File: src/rtl/dmem_lsu_if.sv
// rtl/dmem_lsu_if.sv - MEM-stage request/response and dmemory port bundle for dmem_lsu
interface dmem_lsu_if;
  logic        req_valid;
  logic        req_ready;
  logic [31:0] req_addr;
  logic        req_we;
  logic [2:0]  req_funct3;
  logic [31:0] req_wdata;
  logic        resp_valid;
  logic        resp_ready;
  logic [31:0] resp_rdata;
  logic [1:0]  resp_fault;
  logic [31:0] mem_address;
  logic        mem_read_write;
  logic [1:0]  mem_access_size;
  logic [31:0] mem_data_in;
  logic [31:0] mem_data_out;

  modport master (
    input  req_valid, req_addr, req_we, req_funct3, req_wdata, resp_ready, mem_data_out,
    output req_ready, resp_valid, resp_rdata, resp_fault,
           mem_address, mem_read_write, mem_access_size, mem_data_in
  );

  modport slave (
    output req_valid, req_addr, req_we, req_funct3, req_wdata, resp_ready, mem_data_out,
    input  req_ready, resp_valid, resp_rdata, resp_fault,
           mem_address, mem_read_write, mem_access_size, mem_data_in
  );
endinterface

File: src/rtl/dmem_lsu.sv
// rtl/dmem_lsu.sv - load/store unit: decodes and checks one MEM-stage access, drives dmemory,
// returns extended load data or a fault code
module dmem_lsu #(
  parameter logic [31:0] BASE_ADDR = 32'h0100_0000,
  parameter logic [31:0] MEM_BYTES = 32'h0010_0000,
  parameter int unsigned MEM_LAT   = 1
) (
  input  logic       clk,
  input  logic       rst_n,
  dmem_lsu_if.master bus
);
  typedef enum logic [1:0] {IDLE, ACCESS, RESP} state_t;

  state_t      state, state_nx;

  logic        we_q;
  logic [2:0]  f3_q;
  logic [3:0]  lat_cnt;
  logic [31:0] rdata_q;
  logic [1:0]  fault_q;
  logic [31:0] addr_q;
  logic [1:0]  size_q;
  logic [31:0] din_q;

  logic [1:0]  dec_size;
  logic        dec_legal;
  logic        dec_misal;
  logic        dec_oor;
  logic [32:0] dec_first;
  logic [32:0] dec_last;
  logic [32:0] mem_end;
  logic [1:0]  dec_fault;
  logic [31:0] dec_din;
  logic [31:0] load_ext;

  // Range check is done in 33 bits so a request near 0xFFFF_FFFF cannot wrap into range.
  always_comb begin
    dec_size  = bus.req_funct3[1:0];
    dec_legal = 1'b0;
    dec_fault = 2'b00;
    dec_din   = bus.req_wdata;
    case (bus.req_funct3)
      3'b000, 3'b001, 3'b010: dec_legal = 1'b1;
      3'b100, 3'b101:         dec_legal = ~bus.req_we;
      default:                dec_legal = 1'b0;
    endcase
    dec_misal = ((dec_size == 2'd1) && bus.req_addr[0]) ||
                ((dec_size == 2'd2) && (bus.req_addr[1:0] != 2'b00));
    dec_first = {1'b0, bus.req_addr};
    dec_last  = dec_first + (33'd1 << dec_size) - 33'd1;
    mem_end   = {1'b0, BASE_ADDR} + {1'b0, MEM_BYTES};
    dec_oor   = (dec_first < {1'b0, BASE_ADDR}) || (dec_last >= mem_end);
    if (!dec_legal)     dec_fault = 2'b01;
    else if (dec_misal) dec_fault = 2'b10;
    else if (dec_oor)   dec_fault = 2'b11;
    case (dec_size)
      2'd0:    dec_din = {24'b0, bus.req_wdata[7:0]};
      2'd1:    dec_din = {16'b0, bus.req_wdata[15:0]};
      default: dec_din = bus.req_wdata;
    endcase
  end

  always_comb begin
    load_ext = bus.mem_data_out;
    case (f3_q)
      3'b000:  load_ext = {{24{bus.mem_data_out[7]}}, bus.mem_data_out[7:0]};
      3'b001:  load_ext = {{16{bus.mem_data_out[15]}}, bus.mem_data_out[15:0]};
      3'b100:  load_ext = {24'b0, bus.mem_data_out[7:0]};
      3'b101:  load_ext = {16'b0, bus.mem_data_out[15:0]};
      default: load_ext = bus.mem_data_out;
    endcase
  end

  always_ff @(posedge clk or negedge rst_n) begin
    if (!rst_n) state <= IDLE;
    else        state <= state_nx;
  end

  always_comb begin
    state_nx = state;
    case (state)
      IDLE:    if (bus.req_valid) state_nx = (dec_fault != 2'b00) ? RESP : ACCESS;
      ACCESS:  if (we_q || (lat_cnt == 4'd1)) state_nx = RESP;
      RESP:    if (bus.resp_ready) state_nx = IDLE;
      default: state_nx = IDLE;
    endcase
  end

  // A faulting request only updates the response registers; mem_* keep their last values.
  always_ff @(posedge clk or negedge rst_n) begin
    if (!rst_n) begin
      we_q    <= 1'b0;
      f3_q    <= 3'b000;
      lat_cnt <= 4'd0;
      rdata_q <= 32'd0;
      fault_q <= 2'b00;
      addr_q  <= BASE_ADDR;
      size_q  <= 2'd2;
      din_q   <= 32'd0;
    end else begin
      case (state)
        IDLE: begin
          if (bus.req_valid) begin
            we_q    <= bus.req_we;
            f3_q    <= bus.req_funct3;
            lat_cnt <= 4'(MEM_LAT);
            rdata_q <= 32'd0;
            fault_q <= dec_fault;
            if (dec_fault == 2'b00) begin
              addr_q <= bus.req_addr;
              size_q <= dec_size;
              din_q  <= dec_din;
            end
          end
        end
        ACCESS: begin
          if (!we_q) begin
            lat_cnt <= lat_cnt - 4'd1;
            if (lat_cnt == 4'd1) rdata_q <= load_ext;
          end
        end
        default: ;
      endcase
    end
  end

  assign bus.req_ready       = (state == IDLE);
  assign bus.resp_valid      = (state == RESP);
  assign bus.resp_rdata      = rdata_q;
  assign bus.resp_fault      = fault_q;
  assign bus.mem_address     = addr_q;
  assign bus.mem_read_write  = (state == ACCESS) && we_q;
  assign bus.mem_access_size = size_q;
  assign bus.mem_data_in     = din_q;
endmodule
File: src/flat_wrapper.sv
// flat-port wrapper written by rule: the top's interface ports become plain ports
module dmem_lsu_flat 
#(
  parameter logic [31:0] BASE_ADDR = 32'h0100_0000,
  parameter logic [31:0] MEM_BYTES = 32'h0010_0000,
  parameter int unsigned MEM_LAT   = 1
)
  (clk, rst_n, bus_req_valid, bus_req_addr, bus_req_we, bus_req_funct3, bus_req_wdata, bus_resp_ready, bus_mem_data_out, bus_req_ready, bus_resp_valid, bus_resp_rdata, bus_resp_fault, bus_mem_address, bus_mem_read_write, bus_mem_access_size, bus_mem_data_in);
  dmem_lsu_if bus_i ();
  input  logic clk;
  input  logic rst_n;
  input wire logic [$bits(bus_i.req_valid)-1:0] bus_req_valid;
  input wire logic [$bits(bus_i.req_addr)-1:0] bus_req_addr;
  input wire logic [$bits(bus_i.req_we)-1:0] bus_req_we;
  input wire logic [$bits(bus_i.req_funct3)-1:0] bus_req_funct3;
  input wire logic [$bits(bus_i.req_wdata)-1:0] bus_req_wdata;
  input wire logic [$bits(bus_i.resp_ready)-1:0] bus_resp_ready;
  input wire logic [$bits(bus_i.mem_data_out)-1:0] bus_mem_data_out;
  output wire logic [$bits(bus_i.req_ready)-1:0] bus_req_ready;
  output wire logic [$bits(bus_i.resp_valid)-1:0] bus_resp_valid;
  output wire logic [$bits(bus_i.resp_rdata)-1:0] bus_resp_rdata;
  output wire logic [$bits(bus_i.resp_fault)-1:0] bus_resp_fault;
  output wire logic [$bits(bus_i.mem_address)-1:0] bus_mem_address;
  output wire logic [$bits(bus_i.mem_read_write)-1:0] bus_mem_read_write;
  output wire logic [$bits(bus_i.mem_access_size)-1:0] bus_mem_access_size;
  output wire logic [$bits(bus_i.mem_data_in)-1:0] bus_mem_data_in;
  assign bus_i.req_valid = bus_req_valid;
  assign bus_i.req_addr = bus_req_addr;
  assign bus_i.req_we = bus_req_we;
  assign bus_i.req_funct3 = bus_req_funct3;
  assign bus_i.req_wdata = bus_req_wdata;
  assign bus_i.resp_ready = bus_resp_ready;
  assign bus_i.mem_data_out = bus_mem_data_out;
  assign bus_req_ready = bus_i.req_ready;
  assign bus_resp_valid = bus_i.resp_valid;
  assign bus_resp_rdata = bus_i.resp_rdata;
  assign bus_resp_fault = bus_i.resp_fault;
  assign bus_mem_address = bus_i.mem_address;
  assign bus_mem_read_write = bus_i.mem_read_write;
  assign bus_mem_access_size = bus_i.mem_access_size;
  assign bus_mem_data_in = bus_i.mem_data_in;
  dmem_lsu #(.BASE_ADDR(BASE_ADDR), .MEM_BYTES(MEM_BYTES), .MEM_LAT(MEM_LAT)) u_core (.clk(clk), .rst_n(rst_n), .bus(bus_i));
endmodule
File: config.mk
export PLATFORM = asap7
export DESIGN_NAME = dmem_lsu_flat
export DESIGN_NICKNAME = d
export VERILOG_FILES = /design/src/rtl/dmem_lsu_if.sv /design/src/rtl/dmem_lsu.sv /design/src/flat_wrapper.sv
export SDC_FILE = /design/constraint.sdc
export NUM_CORES = 1
export LEC_CHECK = 0
export BUFFER_PORTS_ARGS = -buffer_cell BUFx2_ASAP7_75t_R
export CAP_MARGIN = 10
export CORE_MARGIN = 0.5
export CORE_UTILIZATION = 56
export CORNER = TC
export CTS_BUF_LIST = BUFx4_ASAP7_75t_R
export DETAILED_ROUTE_END_ITERATION = 6
export PLACE_DENSITY = 0.93
export SLEW_MARGIN = 20
export SYNTH_ARGS = -nofsm -noshare
export SYNTH_HDL_FRONTEND = slang
export SYNTH_SLANG_ARGS = --single-unit
File: constraint.sdc
# times in ps, capacitances in fF
create_clock -name clk -period 500 [get_ports clk]
set_clock_uncertainty 10 [all_clocks]
set_input_delay 25 -clock clk [delete_from_list [all_inputs] [get_ports clk]]
set_output_delay 25 -clock clk [all_outputs]
set_load 2 [all_outputs]
==> results.md, run 1 <==
Global routing:
- Summed over all layers, the global routing overflow is 0.
- The overall fraction of global-route tracks in use is 13.9%.
- The number of global-route vias before repair came to 8286.
- The global-route wire length before repair is 3850 microns.
- The maximum number of pins on one net before global-route repair is 51.

STA:
- Dividing the final minimum period by the clock period gives 88.1%.
- The final number of hold-violating endpoints is 0.
- The max-slew violation total from the final report was 0.
- Setup violations remaining at the end of the flow were counted as 0.
- The total negative slack for setup checks is 0 ps.
- The worst setup margin is 59.4 ps.
- The routed design could run at a clock period as short as 441 ps.
- Timing would allow up to 2270 MHz.
- The remaining max-slew budget at the tightest pin is 31.6%.
- Setup repair after global routing left no endpoint under its margin.
- The transition time of the tightest slew-check pin is 219 ps.

Cells and area:
- The storage element area is 41.7 sq um.
- The total number of nets in the final design is 1259.
- The leading cell type in the layout, fill and taps excluded is BUFx2_ASAP7_75t_R.
- The layout has 834 filler cells.
- In the layout the commonest cells are 295 x BUFx2_ASAP7_75t_R, 137 x INVx1_ASAP7_75t_R, 110 x DFFASRHQNx1_ASAP7_75t_R, 110 x TIEHIx1_ASAP7_75t_R, 81 x OA21x2_ASAP7_75t_R.
- The share of cells above drive strength 1 is 41.0%.
- In the final layout, the multi-input gates occupy 49.3 sq um.
- The final antenna diode count is 0.
- With fillers left out, the area of the finished cells amounts to 130 sq um.
- The area growth from synthesis to layout is 27.1%.

Synthesis:
- The synthesized netlist occupies a cell area of 102 sq um.
- The cell count after synthesis is 788.
- The share of the yosys chip area belonging to registers is 40.7%.
- The mean area per synthesized cell is 0.130 sq um.
- The Yosys warning count is 1.
- After synthesis, the netlist uses 38 different library cells.
- The register bit count reported by yosys is 110.

CTS:
- After clock tree synthesis, the repair step resized 0 gates.
- The clock-pin slew reported for the worst setup and hold paths after clock tree synthesis is 34 ps.
- The largest buffer count on any clock path is 2.
- The depth of the CTS H-tree is 3.
- The count of hold buffers inserted by post-cts repair is 88.
- The clock reaches the later pin of the worst-skew pair after 71 ps.
- TritonCTS created 9 clock buffers.
- The CTS sink count is 110.
- After clock tree synthesis, the setup repair step added 0 buffers.
- TritonCTS built the clock tree.
- CTS placed an instance of BUFx4_ASAP7_75t_R at the clock tree root.

Die:
- The area of the die is 211 sq um.
- The number of core rows is 49.
- The floorplan step set the die width to 14.5 microns.
- The initial utilization of the core area, before any placement, comes to 57.6%.
- The height of the die is 14.5 microns.
- The I/O pin count is 207.
- The area of the core is 178 sq um.

Setup path:
- The worst setup path is launched from an input port.
- The critical path is of the in2reg type.
- The worst setup path is captured at a register.
- The data arrival time of the worst path is 498 ps.
- For the worst setup path, the data required time is 557 ps.
- The worst-path maximum fanout is 50.

Drt:
- The first detailed-routing pass ran for 4 iterations.
- Once detail routing completed, the nets flagged for antenna violations numbered 0.
- The detailed router finished its first iteration with 319 violations.
- Summing over every cut layer, the via total after detailed routing is 9062.
- Dividing the detail-routed wire length by the instance count gives 1.92 microns.
- In the detailed route, the total length drawn on M3 is 1200 microns.
- After detailed routing, the number of vias per cell comes to 7.20.
- The wire length on M4 is 344 microns.
- The post-detailed-route DRC marker count is 0.
- The wire length reported by the detailed router is 2420 microns.
- After detailed routing, the wire length on M2 is 773 microns.

Pwr:
- Power comes to 512 uW.
- The largest voltage drop on the vdd net is 2.35 mV.
- For this design the ratio of total power to cell area is 3930 nW/um^2.
- Summed over all cells, the static leakage comes to 101 nW.

Place:
- The cell area reported after detailed placement is 121 sq um.
- At the end of routability-driven placement, the weighted congestion stood at 0.582.
- The number of buffers added on ports is 206.
- Prior to clock tree synthesis, the placed netlist has a worst setup slack of 22.4 ps.
- Once detailed placement completed, the half-perimeter wirelength came to 1690 microns.

Run status:
- The flow ran to the end, and the final reports show no timing, DRC or antenna violations.

Min path:
- In this run the worst hold path is classified as in2reg.

Run:
- The number of max-cap violations is 0.
-- flip-flops by register name (all words and copies together) (netlist names) --
signal / flops
u_core.lat_cnt: 4
u_core.bus.mem_data_in: 32
u_core.bus.resp_rdata: 32
u_core.f3_q: 3
u_core.state: 2
u_core.bus.resp_fault: 2
u_core.we_q: 1
u_core.bus.mem_access_size: 2
u_core.bus.mem_address: 32
-- worst paths after layout --
kind / from / slack [ps] / cells after the start / to
min in group asynchronous: rst_n / 3 / 5 / u_core.bus.mem_access_size[1]
hold / removal: bus_req_addr[6] / 2 / 3 / u_core.bus.mem_address[6]
setup reg to reg: u_core.state[1] / 99 / 7 / u_core.bus.mem_data_in[25]
setup / recovery: bus_req_addr[16] / 59 / 14 / u_core.state[1]
hold reg to reg: u_core.bus.resp_fault[1] / 48 / 1 / u_core.bus.resp_fault[1]
max in group asynchronous: rst_n / 351 / 5 / u_core.bus.mem_address[24]
-- cell type report --
class | count | area share, %
Clock buffer | 9 | 0.706
Timing Repair Buffer | 313 | 17.9
Inverter | 137 | 4.61
Tie cell | 110 | 3.70
Sequential cell | 110 | 32.0
Tap cell | 98 | 2.20
Multi-Input combinational cell | 474 | 37.9
Clock inverter | 7 | 0.941
-- metal layers --
layer  global-route usage, %  up-vias  part of all wire (%)
M1                         -     3343                     -
M2                      32.3     4736                    32
M3                      28.0      841                    50
M4                      4.44      142                    14
M5                      3.48        0                   4.1
M6                         0        0                     0
M7                         0        -                     0
-- synth_stat cells --
master                   instances  share of area, %
AND2x2_ASAP7_75t_R              32               2.7
AND3x1_ASAP7_75t_R              31               2.6
AND4x1_ASAP7_75t_R               6              0.60
AND4x2_ASAP7_75t_R               1              0.11
AND5x1_ASAP7_75t_R               8              0.91
AO211x2_ASAP7_75t_R              1              0.23
AO21x1_ASAP7_75t_R              67               5.7
AO221x1_ASAP7_75t_R              7               1.0
AO22x1_ASAP7_75t_R               1              0.13
AO31x2_ASAP7_75t_R               2              0.46
AO32x1_ASAP7_75t_R              20               2.3
AOI211x1_ASAP7_75t_R             2              0.34
AOI21x1_ASAP7_75t_R              5              0.57
AOI22x1_ASAP7_75t_R              4              0.57
BUFx2_ASAP7_75t_R               49               3.5
BUFx3_ASAP7_75t_R               10              0.85
BUFx4f_ASAP7_75t_R               4              0.46
BUFx6f_ASAP7_75t_R               3              0.43
DFFASRHQNx1_ASAP7_75t_R        110                41
INVx1_ASAP7_75t_R              137               5.9
NAND2x1_ASAP7_75t_R             20               1.7
NAND3x1_ASAP7_75t_R              5              0.78
NOR2x1_ASAP7_75t_R              36               3.1
NOR3x1_ASAP7_75t_R               4              0.63
OA211x2_ASAP7_75t_R              3              0.34
OA21x2_ASAP7_75t_R              81               8.1
OA22x2_ASAP7_75t_R               3              0.43
OA31x2_ASAP7_75t_R               2              0.43
OAI21x1_ASAP7_75t_R             10               1.1
OAI22x1_ASAP7_75t_R              6              0.85
OR2x2_ASAP7_75t_R                8              0.68
OR3x1_ASAP7_75t_R               12               1.0
OR4x1_ASAP7_75t_R               71               7.1
OR5x1_ASAP7_75t_R               11               1.3
TIEHIx1_ASAP7_75t_R              1             0.043
XNOR2x1_ASAP7_75t_R              1              0.17
XNOR2x2_ASAP7_75t_R              8               1.3
XOR2x2_ASAP7_75t_R               6              0.94
-- metrics by stage --
| step | instances | utilization (%) | hold WS, ps |
|---|---|---|---|
| floorplan | 897 | - | -11.7 |
| CTS | 1256 | 73.1 | 0.198 |
| finish | 1258 | 73.1 | 2.36 |
| global route | 1258 | 73.1 | 0.172 |
| detailed placement | 1152 | 68.3 | 40.4 |
| global placement | 1152 | 68.3 | 39.9 |
-- worst max-delay path: stages --
cell,delay (ps)
BUFx2_ASAP7_75t_R,15
BUFx2_ASAP7_75t_R,27
OR4x1_ASAP7_75t_R,40
OR5x1_ASAP7_75t_R,47
AO32x1_ASAP7_75t_R,32
AO31x2_ASAP7_75t_R,28
XNOR2x1_ASAP7_75t_R,22
OR5x1_ASAP7_75t_R,44
OA31x2_ASAP7_75t_R,25
OR5x1_ASAP7_75t_R,53
BUFx6f_ASAP7_75t_R,39
NOR3x1_ASAP7_75t_R,34
AOI22x1_ASAP7_75t_R,19
BUFx2_ASAP7_75t_R,23
-- report_power, final --
group          switching (mW)  leakage (nW)  internal, mW  total (mW)
clock                   0.102          2.26        0.0444       0.146
sequential            0.00871          16.6         0.179       0.188
combinational          0.0955          82.0        0.0819       0.178
total                   0.206           101         0.306       0.512
-- cell families after synthesis --
logic type             synth area share (%)
buffers and inverters                  11.1
flip-flops                             40.7
AO/OA/AOI/OAI                          22.6
AND/OR/NAND/NOR                        23.2
XOR/XNOR                               2.36
other                                0.0427
Note: power is estimated with default switching activity, not from simulation.
==> run 2: changes to the inputs <==
--- a/config.mk
+++ b/config.mk
@@ -8,11 +8,11 @@
 export BUFFER_PORTS_ARGS = -buffer_cell BUFx2_ASAP7_75t_R
 export CAP_MARGIN = 10
 export CORE_MARGIN = 0.5
-export CORE_UTILIZATION = 56
+export CORE_UTILIZATION = 50
 export CORNER = TC
 export CTS_BUF_LIST = BUFx4_ASAP7_75t_R
 export DETAILED_ROUTE_END_ITERATION = 6
-export PLACE_DENSITY = 0.93
+export PLACE_DENSITY = 0.89
 export SLEW_MARGIN = 20
 export SYNTH_ARGS = -nofsm -noshare
 export SYNTH_HDL_FRONTEND = slang
==> constraint.sdc (replaced) <==
# times in ps, capacitances in fF
create_clock -name clk -period 380 [get_ports clk]
set_clock_uncertainty 10 [all_clocks]
set_input_delay 19 -clock clk [delete_from_list [all_inputs] [get_ports clk]]
set_output_delay 19 -clock clk [all_outputs]
set_load 2 [all_outputs]
==> results.md, run 2 (synthesis gave the netlist of run 1 again) <==
Drt:
- Detailed routing placed a total of 360 microns of wire on M4.
- The first detailed-routing pass took 4 iterations.
- The detailed router placed 9806 vias in this run.
- After detailed routing, the number of remaining DRC violations is 0.
- After detailed routing, the average wire length per cell comes to 2.00 microns.
- After detailed routing, the total wire length is 2780 microns.
- In this run the remaining antenna-violating nets after routing total 0.
- The post-route M2 wirelength is 884 microns.
- The detailed-routed wire length on M3 is 1410 microns.
- Using the TritonRoute via totals, the vias-per-cell ratio works out to 7.04.
- The first routing iteration left 279 violations.

STA:
- The worst path uses 102% of the clock period.
- The final number of hold-violating endpoints came to 0.
- The max-slew violation total from the final report is 0.
- Based on the critical path, the design can be clocked at up to 2590 MHz.
- The final period demand of the worst path is 387 ps.
- Headroom to the max-slew limit came out at 27.2%.
- The transition time of the tightest slew-check pin is 233 ps.
- The worst hold slack is 0.949 ps.
- After layout, the worst setup slack is -6.59 ps.
- The count of endpoints failing setup in the final report is 55.
- In the final timing run, aggregate negative setup slack is -159 ps.

CTS:
- In this run the deepest clock path goes through 2 buffers.
- The TritonCTS buffer count is 9.
- The CTS sink count is 110.
- The clock tree root buffer cell is BUFx4_ASAP7_75t_R.
- The clock-pin slew reported for the worst setup and hold paths after clock tree synthesis is 38 ps.
- The TritonCTS clock tree is built.
- The H-tree generated during clock tree synthesis spans 3 levels.
- For the worst-skew pair, the clock arrives at the later sink with an insertion delay of 70 ps.

Setup path:
- The endpoint identified for the worst register-to-register timing path is u_core.bus.mem_data_in[12].
- The setup path with the least slack is of type in2reg.
- Tracing the worst setup path back leads to its startpoint at bus_req_addr[9].
- In this run the register-to-register setup slack is 27 ps.
- The worst reg-to-reg path cell count is 6.
- The data arrival time of the worst path is 429 ps.
- The worst-path maximum fanout is 42.
- The launching point of the worst reg2reg path is u_core.state[1].
- The worst setup path is launched from an input port.
- For the worst setup path, the data required time is 422 ps.
- The worst setup path is captured at a register.
- The critical path ends at u_core.bus.resp_fault[0].

Global routing:
- For this run the aggregate overflow at the end of global routing stands at 0.
- The number of global-route vias before repair is 8898.
- The first global-routing pass estimated 4180 microns of wire.
- The maximum number of pins on one net before global-route repair is 55.
- Global routing consumed, over all layers together, 13.9% of the routing resources.

Cells and area:
- 0 antenna diodes ended up in the layout.
- The synthesis-to-layout area growth is 41.0%.
- The final instance area is 144 sq um.
- In the final design database the tool counted 1388 nets.
- The utilization after layout is 72.1%.
- Counting the fill cells in the layout gives 905.
- Leaving out fill and tap cells, the most frequent cells in the layout are 311 x BUFx2_ASAP7_75t_R, 137 x INVx1_ASAP7_75t_R, 110 x DFFASRHQNx1_ASAP7_75t_R, 110 x TIEHIx1_ASAP7_75t_R, 94 x BUFx3_ASAP7_75t_R.
- The leading cell type in the layout, fill and taps excluded is BUFx2_ASAP7_75t_R.
- The share of cells above drive strength 1 is 47.4%.

Min path:
- In this run the worst hold path is classified as in2reg.

Place:
- Input and output buffers added on the ports amount to 206.
- The cell area reported after detailed placement is 130 sq um.
- The final RePlAce weighted congestion is 0.577.
- The final HPWL from detailed placement is 1840 microns.

Pwr:
- Dividing total power by cell area gives a power density of 4920 nW/um^2.
- IR analysis of the VDD net gives a maximum drop of 2.45 mV.
- The leakage power is 123 nW.
- After layout, the design draws a total of 711 uW.

Die:
- The area of the core is 200 sq um.
- The die is 15.3 microns wide.
- The number of core rows is 52.
- The die covers 234 sq um.
- The height of the die is 15.3 microns.
- The initial standard-cell utilization of the core is 51.2%.
- For this design the top-level I/O count stands at 207.

Run status:
- The run finished, with violations left.
- The final reports fail on setup timing.

Run:
- Max-cap violations in this run came to 0.
-- run 2: cell types whose count changed in the layout (fill, tap and decap cells not counted), moves of 5 or more --
cell,change
BUFx2_ASAP7_75t_R,+16
BUFx3_ASAP7_75t_R,+79
BUFx4f_ASAP7_75t_R,+6
BUFx6f_ASAP7_75t_R,+23
BUFx12f_ASAP7_75t_R,+5
-- run 2: critical path, cell delays in order --
cell and delay [ps]:
BUFx6f_ASAP7_75t_R 15, BUFx6f_ASAP7_75t_R 19, OR4x1_ASAP7_75t_R 35, AND2x2_ASAP7_75t_R 23, AO21x1_ASAP7_75t_R 29, AND2x2_ASAP7_75t_R 26
BUFx3_ASAP7_75t_R 17, OA21x2_ASAP7_75t_R 22, AO221x1_ASAP7_75t_R 31, XNOR2x2_ASAP7_75t_R 28, AOI22x1_ASAP7_75t_R 27, BUFx3_ASAP7_75t_R 28
BUFx6f_ASAP7_75t_R 30, OA21x2_ASAP7_75t_R 35, OA22x2_ASAP7_75t_R 22
-- run 2: what timing repair did --
action                                  CTS  global route
hold buffers                            108            13
endpoints found under the hold margin   107            13
endpoints found under the setup margin   53            62
cloned                                    3             4
resized for setup                        16            54
setup buffers                             0             7
pin swaps                                 5            24
-- run 2: how the worst min path moves through the flow --
| stage | start | to | slack, ps | cells past startpoint |
|---|---|---|---|---|
| after floorplan | rst_n | u_core.bus.mem_access_size[1] | -18 | 0 |
| after global placement | bus_req_we | u_core.we_q | 36 | 2 |
| after global routing | bus_mem_data_out[14] | u_core.bus.resp_rdata[14] | 0.2 | 5 |
| after CTS | bus_req_wdata[10] | u_core.bus.mem_data_in[10] | 0.02 | 4 |
| final | bus_mem_data_out[14] | u_core.bus.resp_rdata[14] | 0.9 | 5 |
| after detailed placement | bus_req_we | u_core.we_q | 36 | 2 |
-- run 2: power by group --
part	total, mW	internal [mW]	switching (mW)
clock	0.195	0.0588	0.136
sequential	0.248	0.236	0.0115
combinational	0.268	0.132	0.135
total	0.711	0.427	0.283
-- run 2: area by class of cell --
type                    instances  area, sq um  area share (%)
flip-flops and latches        110         41.7            28.9
clock buffers                   9        0.919           0.636
repair buffers                442         36.8            25.5
well taps                     104         3.03            2.10
inverters                     137         5.99            4.15
tie cells                     110         4.81            3.33
clock inverters                 7         1.44            1.00
multi-input cells             474         49.7            34.5
-- run 2: per-stage QoR --
stage               cells  setup slack, ps
global route         1393            -4.16
floorplan             897            -55.6
detailed placement   1243            -79.3
global placement     1243            -74.4
finish               1393            -6.59
CTS                  1370           -0.801
-- run 2: routing by layer --
layer  GRT usage (%)  vias up  part of all wire [%]
M1                 -     3598                     -
M7                 0        -                     0
M4              3.99      139                    13
M2              31.4     5136                    32
M3              28.5      931                    51
M6                 0        0                     0
M5              4.05        2                   4.5
